[config.mk]
export PLATFORM = ihp-sg13g2
export DESIGN_NAME = count_seq_ctrl
export DESIGN_NICKNAME = d
export VERILOG_FILES = /design/src/rtl/count_pkg.sv /design/src/rtl/step_prescaler.sv /design/src/rtl/count_seq_ctrl.sv
export SDC_FILE = /design/constraint.sdc
export NUM_CORES = 1
export LEC_CHECK = 0
export BUFFER_PORTS_ARGS = -buffer_cell sg13g2_buf_4
export CORE_ASPECT_RATIO = 0.9
export CORE_MARGIN = 35
export CORE_UTILIZATION = 40
export DETAILED_ROUTE_END_ITERATION = 16
export SETUP_SLACK_MARGIN = 0.4
export SYNTH_ARGS = -nofsm -noshare
export SYNTH_HDL_FRONTEND = slang
export SYNTH_SLANG_ARGS = --single-unit
[constraint.sdc]
create_clock -name clk_100Mhz -period 1.9 [get_ports clk_100Mhz]
set_input_delay 0.285 -clock clk_100Mhz [delete_from_list [all_inputs] [get_ports clk_100Mhz]]
set_output_delay 0.285 -clock clk_100Mhz [all_outputs]
set_load 0.05 [all_outputs]
[src/rtl/count_pkg.sv]
// Shared definitions for the count sequencing controller: state encoding,
// button indices, LED bit map and the prescaler period helper.
package count_pkg;

    typedef enum logic [3:0] {
        ST_IDLE = 4'b0001,
        ST_UP   = 4'b0010,
        ST_DOWN = 4'b0100,
        ST_HALT = 4'b1000
    } state_t;

    localparam int unsigned BTN_RUN = 0;
    localparam int unsigned BTN_DIR = 1;
    localparam int unsigned BTN_CLR = 2;

    localparam int unsigned LED_WRAP = 10;
    localparam int unsigned LED_DIR  = 11;
    localparam int unsigned LED_IDLE = 12;
    localparam int unsigned LED_UP   = 13;
    localparam int unsigned LED_DOWN = 14;
    localparam int unsigned LED_HALT = 15;

    localparam int unsigned PRESC_W = 16;

    // Ticks per count step for a 4-bit rate select.
    function automatic logic [PRESC_W-1:0] rate_period(input logic [3:0] sel,
                                                       input int unsigned unit);
        return PRESC_W'((32'(sel) + 32'd1) * unit);
    endfunction

endpackage

[src/rtl/step_prescaler.sv]
// Tick prescaler: counts enabled ticks and strobes step once per period.
module step_prescaler #(
    parameter int unsigned W = 16
) (
    input  logic         clk,
    input  logic         rst,
    input  logic         tick,
    input  logic         enable,
    input  logic         clear,
    input  logic [W-1:0] period,
    output logic         step
);

    logic [W-1:0] cnt;
    logic         reached;

    // >= rather than == so a shortened period steps on the very next tick.
    always_comb begin
        reached = (cnt >= (period - W'(1)));
        step    = enable && tick && reached && !clear;
    end

    always_ff @(posedge clk) begin
        if (rst || clear) begin
            cnt <= '0;
        end else if (enable && tick) begin
            if (reached) begin
                cnt <= '0;
            end else begin
                cnt <= cnt + W'(1);
            end
        end
    end

endmodule

[src/rtl/count_seq_ctrl.sv]
// Sequencing controller: button edge commands, run/direction FSM and
// wrap/saturate count arithmetic feeding the FND controller.
module count_seq_ctrl #(
    parameter int unsigned MAX_COUNT     = 9999,
    parameter int unsigned TICK_DIV_UNIT = 10
) (
    input  logic        clk_100Mhz,
    input  logic        rst,
    input  logic        tick,
    input  logic [2:0]  btnDb,
    input  logic [7:0]  sw,
    output logic [15:0] led,
    output logic [13:0] segData
);

    import count_pkg::*;

    state_t             state;
    logic               dir;
    logic [13:0]        count;
    logic [2:0]         btn_q;
    logic [2:0]         rise;
    logic               step;
    logic               run_en;
    logic [PRESC_W-1:0] period;
    logic [14:0]        s;
    logic [14:0]        max15;
    logic [14:0]        cur;
    logic [14:0]        up_sum;
    logic [14:0]        step_val;
    logic               bound_hit;
    logic [15:0]        led_nxt;

    always_comb begin
        rise   = btnDb & ~btn_q;
        run_en = (state == ST_UP) || (state == ST_DOWN);
        period = rate_period(sw[3:0], TICK_DIV_UNIT);
    end

    // Any accepted command also zeroes the prescaler, which suppresses a
    // coincident step.
    step_prescaler #(
        .W (PRESC_W)
    ) u_presc (
        .clk    (clk_100Mhz),
        .rst    (rst),
        .tick   (tick),
        .enable (run_en),
        .clear  (|rise),
        .period (period),
        .step   (step)
    );

    always_comb begin
        s         = sw[4] ? 15'd10 : 15'd1;
        max15     = 15'(MAX_COUNT);
        cur       = {1'b0, count};
        up_sum    = cur + s;
        step_val  = '0;
        bound_hit = 1'b0;
        if (state == ST_UP) begin
            if (up_sum <= max15) begin
                step_val = up_sum;
            end else if (sw[7]) begin
                step_val = up_sum - (max15 + 15'd1);
            end else begin
                step_val  = max15;
                bound_hit = 1'b1;
            end
        end else begin
            if (cur >= s) begin
                step_val = cur - s;
            end else if (sw[7]) begin
                step_val = cur + (max15 + 15'd1) - s;
            end else begin
                step_val  = '0;
                bound_hit = 1'b1;
            end
        end
    end

    always_comb begin
        led_nxt           = '0;
        led_nxt[LED_IDLE] = (state == ST_IDLE);
        led_nxt[LED_UP]   = (state == ST_UP);
        led_nxt[LED_DOWN] = (state == ST_DOWN);
        led_nxt[LED_HALT] = (state == ST_HALT);
        led_nxt[LED_DIR]  = dir;
        led_nxt[LED_WRAP] = sw[7];
        led_nxt[9:0]      = count[9:0];
    end

    always_ff @(posedge clk_100Mhz) begin
        if (rst) begin
            state   <= ST_IDLE;
            dir     <= 1'b1;
            count   <= '0;
            btn_q   <= '0;
            led     <= 16'h1800;
            segData <= '0;
        end else begin
            btn_q   <= btnDb;
            led     <= led_nxt;
            segData <= count;
            if (rise[BTN_CLR]) begin
                count <= '0;
                state <= ST_IDLE;
            end else if (rise[BTN_RUN]) begin
                if (state == ST_IDLE) begin
                    state <= dir ? ST_UP : ST_DOWN;
                end else begin
                    state <= ST_IDLE;
                end
            end else if (rise[BTN_DIR]) begin
                dir <= ~dir;
                if (state != ST_IDLE) begin
                    state <= dir ? ST_DOWN : ST_UP;
                end
            end else if (step) begin
                count <= step_val[13:0];
                if (bound_hit) begin
                    state <= ST_HALT;
                end
            end
        end
    end

endmodule

==> metrics.txt, run 1 <==
largest area contributor in the netlist dfrbpq_1; dpl cell area between 7000 and 8000 µm²; GRT overflow 0; Critical Path AT 1.55 ns; Initial DRC Count approximately 230; placed cell count 516; DR WL/cell 24.0 µm; sequential share of the synthesized area 0.377; Core Rows 31; Finished Core Util 0.483; WP data required 2.02 ns; total power around 2.0 mW; worst path cell trace inv_1 > a221oi_1 > buf_2 > nor4_2 > or4_1 > a21o_2 > buf_1 > a21o_1 > a21oi_1; die area 39000 µm²; clock sink count 50; PD cells approximately 260 nW/µm²; Via Count 3448; initial antenna violation count 0; critical path class reg2reg; Slew Limit Headroom 0.862; die height 191 µm; Synth area leaders dfrbpq_1 38%, o21ai_1 5.5%, nor2_1 5.0%; Crit path max-delay family compound AO/OA/AOI/OAI gates; vias in the first global route 3238; final hold violation count 0; maximum VDD drop 6.26 mV; startpoint types flop; CP endpoint kind flop; Antenna Cells 0; Final GP Congestion around 0.49; Ports 44; core area 15700 µm²; Avg Cell Area, Syn between 10 and 15 µm²; max incr delay on CP 0.24 ns; Die W between 200 and 250 µm; Tcrit/Tclk final 0.756; Clock Latency Late Sink 0.24 ns; Layout area overhead 16.9%; status finished clean; DP Wirelength slightly above 10000 µm; Yosys top cell area share 0.377; crit path buf inv count 3; Synth Instances 450; Hold Crit Class in2reg; post-route cell area 7580 µm²; Final WS setup approximately 0.46 ns; DRC violations left 0; CTS clk-pin slew, worst paths about 0.06 ns; TritonRoute pass-1 iters 5; Final min period 1.44 ns; clock buffer depth 2; detailed-route wire length 13500 µm; global-route wire length before repair 20400 µm; WHS ~0.20 ns; Syn. warnings 1; post-synthesis cell type count 34; Slew Limit Fails 0; Non-Filler Instances about 560; DR vias/cell 6.11; slowest CP cell or4_1; CTS Buf Count 9; IO Port Bufs about 40; Register Area about 2500 µm²; Worst Max-Slew Pin Slew ~0.35 ns; Cell Area, Synth 6490 µm²; Layout Skew 0.0117 ns; Root Driver buf_4; Total GRT Usage 0.0445; tapcells inserted 0; final net count 574; CP max FO 8; Final setup viols 0; Initial Util 0.414; worst slack, placed between 0.15 and 0.2 ns; Antenna Nets Post-Route 0; Multi-input gate area 3380 µm²; fmax around 700 MHz; Fin Setup TNS 0 ns; CTS tree done; H-tree lvl count 3; pin count of the biggest net entering global routing 9; Static Leak 540 nW; max-fanout violation count 0; unrepaired setup endpoints after global routing yes; share of layout cells above drive strength 1 0.174; max-capacitance violation count 0; Synth Register Bits 50; fillers about 960
[synth_stat cells]
cell	n
nor2_1	45
or4_1	7
nand4_1	8
a22oi_1	9
nor4_1	9
and4_1	1
and2_1	19
nor2b_1	23
nor3_1	14
buf_2	14
xor2_1	7
a21oi_1	29
or2_1	11
inv_1	15
or3_1	2
xnor2_1	10
and3_1	5
nand2_1	17
o21ai_1	39
buf_4	14
dfrbpq_1	50
tiehi	1
nand3_1	11
buf_1	25
a221oi_1	10
mux2_1	8
nor3_2	1
nand2_2	1
a21oi_2	4
nand3b_1	4
nand2b_1	13
nor4_2	3
buf_8	5
a21o_1	16
[placed cells by master, fill, tap and decap left out, drive strengths merged]
cell and count:
or2 11, and3 5, nor2b 23, a21oi 33, buf 117, o21ai 39, or3 2, nand3b 4
nand2b 13, a21o 16, nor3 15, inv 21, or4 7, dfrbpq 50, nor2 45, and4 1
nand2 18, mux2 8, tiehi 50, nand4 8, and2 19, nand3 11, a22oi 9, xnor2 10
nor4 12, a221oi 10, xor2 7
[cell type report]
class,instances,area share
Clock buffer,9,0.0172
Clock inverter,6,0.00431
Inverter,15,0.0108
Multi-Input combinational cell,326,0.446
Sequential cell,50,0.326
Tie cell,50,0.0478
Timing Repair Buffer,108,0.148
[timing repair]
item	CTS	global route
pin swaps	5	19
setup buffers	10	23
hold buffers	0	0
resized for setup	4	32
setup endpoints to repair	16	24
[metal layers]
layer | GRT usage | routed length, µm
Metal4 | 0.000334 | 502
Metal2 | 0.108 | 6800
Metal3 | 0.0732 | 6190
Metal5 | 0 | 12
[report_power, final]
group	total, mW	switching [mW]	internal (mW)
clock network	0.432	0.247	0.184
logic	0.139	0.0837	0.0550
registers	1.43	0.00605	1.42
[logic make-up (layout without fill, tap and decap cells)]
group / count (synthesis) / in the layout / share of synthesized area
DFF: 50 / 50 / 0.377
other: 1 / 50 / 0.00112
muxes: 8 / 8 / 0.0224
xor gates and xnor gates: 17 / 17 / 0.0380
and+or+nand+nor: 194 / 194 / 0.279
buffers and inverters: 73 / 138 / 0.110
AOI/OAI and AO/OA: 107 / 107 / 0.173
[final timing paths]
kind,cells past startpoint,endpoint,slack (ns),start
setup / recovery,9,count[5],0.46,u_presc.cnt[2]
hold / removal,2,btn_q[1],0.20,rst
setup reg to reg,9,count[5],0.46,u_presc.cnt[2]
hold reg to reg,1,led[15],0.31,state[1]
[registers in the layout (all words and copies together), names as in the netlist]
| name | flops |
|---|---|
| led | 16 |
| count | 14 |
| u_presc.cnt | 8 |
| segData | 4 |
| state | 4 |
| btn_q | 3 |
| dir | 1 |
(Power assumes the default switching activity.)
==> run 2: changes to the inputs <==
==> constraint.sdc (replaced) <==
create_clock -name clk_100Mhz -period 1.32 [get_ports clk_100Mhz]
set_input_delay 0.198 -clock clk_100Mhz [delete_from_list [all_inputs] [get_ports clk_100Mhz]]
set_output_delay 0.198 -clock clk_100Mhz [all_outputs]
set_load 0.05 [all_outputs]
==> run 2 against run 1 <==
- the flow now finishes with violations (negative setup slack)
- worst setup slack got worse by 0.52 ns
- via count grew 5.7%
- sequential power up 43%
- combinational power increased by 66%
- first-iteration DRC count is 20% lower
- total power increased by 46%
- global-route usage increased by 0.41 points
- fmax is 4.1% higher
- clock power increased by 46%
- die area unchanged
- cell count rose by 15%
- register-to-register slack worse by 0.52 ns
- critical path type unchanged
==> metrics.txt, run 2 (synthesis results as in run 1) <==
final net count 656; FF-to-FF path depth 11; max-capacitance violation count 0; Final WS setup -0.0610 ns; Final GP Congestion 0.517; Layout Skew 0.0113 ns; Hold Crit Class in2reg; core area 15700 µm²; IO Port Bufs 41; DRC violations left 0; Final setup viols 12; GR Layer Usage Metal3 0.0788; Antenna Nets Post-Route 0; Via Count 3645; DR WL/cell 22.0 µm; Metal2 Track Usage GR 0.119; CP max FO 8; Root Driver buf_4; Die W 204 µm; Antenna Cells 0; CTS Buf Count 9; GR Util Metal4 0.000780; Critical Path AT 1.49 ns; final hold violation count 0; reg2reg end count[13]; Slew Limit Headroom 0.906; slowest CP cell dfrbpq_2; hold path start btnDb[2]; CTS tree done; Layout area overhead 29.5%; Worst Max-Slew Pin Slew 0.236 ns; Initial Util 0.414; GRT Max-Usage Layer Metal2; Largest regs led (16), count (14), u_presc.cnt (8); startpoint types flop; Clock Latency Late Sink 0.24 ns; WP data required 1.42 ns; PD cells 347 nW/µm²; tapcells inserted 0; detailed-route wire length 14200 µm; commonest non-fill, non-tap cell in the layout buf_1; Tcrit/Tclk final 1.05; R2R Setup Slk -0.06 ns; most frequent cells in the layout 118 x buf_1, 56 x buf_4, 50 x tiehi; clock buffer depth 2; status complete, but fails checks; Slew Limit Fails 0; DR vias/cell 5.64; worst path cell trace buf_1 > nor2b_2 > buf_2 > nor4_2 > buf_1 > nor4_2 > o21ai_1 > buf_4 > buf_1 > a21oi_2 > nor3_1; clock sink count 50; post-route cell area 8400 µm²; Fin Setup TNS -0.373 ns; critical path class reg2reg; max incr delay on CP approximately 0.2 ns; dpl cell area 7860 µm²; CTS clk-pin slew, worst paths roughly 0.05 ns; unrepaired setup endpoints after global routing yes; Core Rows 31; R2R Path Start u_presc.cnt[2]; vias in the first global route between 3000 and 4000; Ports 44; Final min period ~1.4 ns; die area a little under 40000 µm²; total power 2.92 mW; Static Leak 501 nW; pin count of the biggest net entering global routing 9; fillers around 900; Worst path most repeated cell buf_1; DP Wirelength 11300 µm; die height 191 µm; global-route wire length before repair approximately 22000 µm; share of layout cells above drive strength 1 0.215; GRT overflow 0; Top reg by flops led; maximum VDD drop 7.37 mV; TritonRoute pass-1 iters 4; sink of the worst hold path btn_q[2]; max-fanout violation count 0; Total GRT Usage 0.0485; failing checks negative setup slack; initial antenna violation count 0; max reg flops 16; WHS Path Cells 2; H-tree lvl count 3; fmax 724 MHz; CP endpoint kind flop; Initial DRC Count 179
[run 2: final cells by class]
class                   instances  area, µm²  area share
flip-flops and latches         50       2470       0.294
tie cells                      50        363      0.0432
multi-input cells             326       3480       0.414
repair buffers                190       1840       0.219
inverters                      15       83.5     0.00993
clock buffers                   9        131      0.0155
clock inverters                 6       32.7     0.00389
[run 2: timing repair]
action,in CTS,in global routing
resized for setup,21,38
setup endpoints to repair,28,27
hold buffers,0,0
pin swaps,35,42
setup buffers,11,10
hold endpoints to repair,0,0
[run 2: per-layer routing]
layer	vias to the layer above	wire, µm
Metal4	0	476
Metal2	1626	7480
Metal3	108	6250
Metal5	-	0
Metal1	1911	-
[run 2: how the worst max path moves through the flow]
stage / endpoint / cells after the start / slack (ns) / from
floorplan: count[6] / 9 / -0.04 / sw[0]
finish: count[13] / 11 / -0.06 / u_presc.cnt[2]
detailed placement: u_presc.cnt[0] / 9 / -0.30 / sw[0]
global route: count[10] / 10 / -0.16 / u_presc.cnt[1]
global placement: u_presc.cnt[7] / 9 / -0.19 / sw[0]
CTS: state[2] / 8 / -0.03 / u_presc.cnt[2]
[run 2: through the flow]
| step | util | hold WS [ns] | setup WS [ns] | cells |
|---|---|---|---|---|
| CTS | 0.521 | 0.0987 | -0.0294 | 636 |
| global placement | 0.501 | 0.308 | -0.195 | 610 |
| floorplan | - | 0.285 | -0.0380 | 499 |
| detailed placement | 0.501 | 0.307 | -0.301 | 610 |
| finish | 0.536 | 0.113 | -0.0610 | 646 |
| global route | 0.536 | 0.0832 | -0.159 | 646 |
[run 2: critical path: cells and delay by family, from the launching register on]
kind                   cells  cell delay (ns)
DFF                        1             0.20
AOI/OAI and AO/OA          2             0.17
and+or+nand+nor            4             0.37
buffers and inverters      5             0.51
[run 2: power by group]
part | internal [mW] | total (mW) | switching [mW]
registers | 2.05 | 2.05 | 0.00634
clock network | 0.266 | 0.632 | 0.366
logic | 0.0967 | 0.231 | 0.134
total | 2.41 | 2.92 | 0.506
==> run 3: changes to the inputs <==
--- a/config.mk
+++ b/config.mk
@@ -5,11 +5,12 @@
 export SDC_FILE = /design/constraint.sdc
 export NUM_CORES = 1
 export LEC_CHECK = 0
+export ABC_CLOCK_PERIOD_IN_PS = 1320
 export BUFFER_PORTS_ARGS = -buffer_cell sg13g2_buf_4
-export CORE_ASPECT_RATIO = 0.9
 export CORE_MARGIN = 35
 export CORE_UTILIZATION = 40
 export DETAILED_ROUTE_END_ITERATION = 16
+export PLACE_DENSITY = 0.62
 export SETUP_SLACK_MARGIN = 0.4
 export SYNTH_ARGS = -nofsm -noshare
 export SYNTH_HDL_FRONTEND = slang
==> run 3 against run 2 <==
- the flow still finishes with violations (negative setup slack)
- sequential share of layout area fell by 0.30 points
- global-route usage down 0.064 points
- cell count shrank 0.93%
- cell area rose by 0.50%
- combinational power grew 5%
- wire length is 0.18% higher
- hold slack better by 0.0031 ns
- core utilization is 1.3 points higher
- clock power barely moved
- critical path type unchanged
- critical endpoint is now state[2]
- highest routed layer is now Metal5
==> metrics.txt, run 3 (synthesis results as in run 1) <==
status complete, but fails checks; failing checks negative setup slack; share of layout cells above drive strength 1 0.219; sink of the worst hold path btn_q[2]; Clock Latency Late Sink 0.23 ns; worst slack, placed -0.166 ns; pin count of the biggest net entering global routing 9; Initial Util 0.422; vias in the first global route 3638; Initial DRC Count 199; initial antenna violation count 0; tapcells inserted 0; max-capacitance violation count 0; final net count 649; Critical Path AT 1.51 ns; core area 15400 µm²; DRC violations left 0; Die W 197 µm; FF-to-FF path depth 9; Tcrit/Tclk final 1.06; Metal4 wire len 665 µm; Slew Limit Fails 0; detailed-route wire length 14200 µm; WHS roughly 0.12 ns; Slew Limit Headroom 0.887; die area 39000 µm²; fmax 714 MHz; Antenna Nets Post-Route 0; max reg flops 16; CTS tree done; most frequent cells in the layout 97 x buf_1, 56 x buf_4, 50 x tiehi; Ports 44; CTS Buf Count 9; PD cells 347 nW/µm²; Final WS setup -0.0798 ns; maximum VDD drop 4.40 mV; wire length on Metal2 7280 µm; CTS clk-pin slew, worst paths about 0.06 ns; CP max FO 4; H-tree lvl count 3; clock sink count 50; GRT overflow 0; Largest regs led (16), count (14), u_presc.cnt (8); placed cell count 603; WHS Path Cells 2; Antenna Cells 0; Via Count about 3600; critical path class reg2reg; Static Leak between 400 and 500 nW; CP endpoint kind flop; Final setup viols 17; WP data required 1.43 ns; startpoint types flop; Non-Filler Instances 640; Final GP Congestion 0.492; cts hold-fix bufs 0; Final min period 1.40 ns; Layout area overhead 30.1%; Core Rows 32; final hold violation count 0; die height 197 µm; Worst Max-Slew Pin Slew 0.283 ns; Hold Crit Class in2reg; DR WL/cell 22.2 µm; Layout Skew 0.0102 ns; Total GRT Usage 0.0479; IO Port Bufs 41; Metal3 routed WL between 6000 and 7000 µm; R2R Setup Slk -0.08 ns; Top reg by flops led; fillers 911; clock buffer depth 2; R2R Path Start u_presc.cnt[1]; reg2reg end state[2]; commonest non-fill, non-tap cell in the layout buf_1; DP Wirelength 11200 µm; max-fanout violation count 0; Root Driver buf_4; hold path start btnDb[2]; DR vias/cell ~5.7; global-route wire length before repair 22300 µm; unrepaired setup endpoints after global routing yes; TritonRoute pass-1 iters 4
run 3: what timing repair did:
action / in CTS / in global routing
setup buffers: 9 / 12
gates cloned: 0 / 0
resized for setup: 20 / 39
pin swaps: 21 / 36
endpoints found under the setup margin: 27 / 28
endpoints found under the hold margin: 0 / 0
run 3: stage by stage:
stage | utilization | area, µm² | TNS (ns) | total power [mW]
final | 0.549 | 8450 | -0.805 | 2.93
after global routing | 0.549 | 8450 | -3.81 | 3.04
after CTS | 0.530 | 8150 | -1.31 | 2.95
after detailed placement | 0.508 | 7820 | -3.24 | 2.30
after global placement | 0.508 | 7820 | -2.10 | 2.29
after floorplan | - | 6910 | -0.106 | 2.23
run 3: worst max-delay path by stage:
stage / to / start / slack (ns)
global placement: count[6] / sw[0] / -0.13
finish: state[2] / u_presc.cnt[1] / -0.08
detailed placement: count[6] / sw[0] / -0.17
global route: state[2] / u_presc.cnt[1] / -0.18
floorplan: count[6] / sw[0] / -0.04
CTS: count[6] / u_presc.cnt[1] / -0.08
run 3: worst max-delay path, cell delays in order (launching register included):
cell      delay [ns]
dfrbpq_2        0.20
nand2b_1        0.04
a221oi_1        0.07
buf_2           0.12
buf_8           0.08
a21o_1          0.10
a221oi_1        0.20
a21oi_2         0.16
a21oi_2         0.12
mux2_1          0.18
run 3: report_power, final:
group / total [mW] / switching [mW] / internal, mW
clock: 0.635 / 0.360 / 0.274
combinational: 0.242 / 0.135 / 0.107
sequential: 2.05 / 0.00627 / 2.05
run 3: layout make-up:
class                           count  area (µm²)  area share
Clock buffer                       10         138      0.0163
Timing Repair Buffer              183        1890       0.223
Sequential cell                    50        2460       0.292
Clock inverter                      6        32.7     0.00387
Inverter                           15        88.9      0.0105
Multi-Input combinational cell    326        3470       0.411
Tie cell                           50         363      0.0430
run 3: metal layers:
layer	global-route usage	share of wire
Metal5	0	0.00056
Metal2	0.116	0.51
Metal3	0.0788	0.44
Metal4	0.000444	0.047
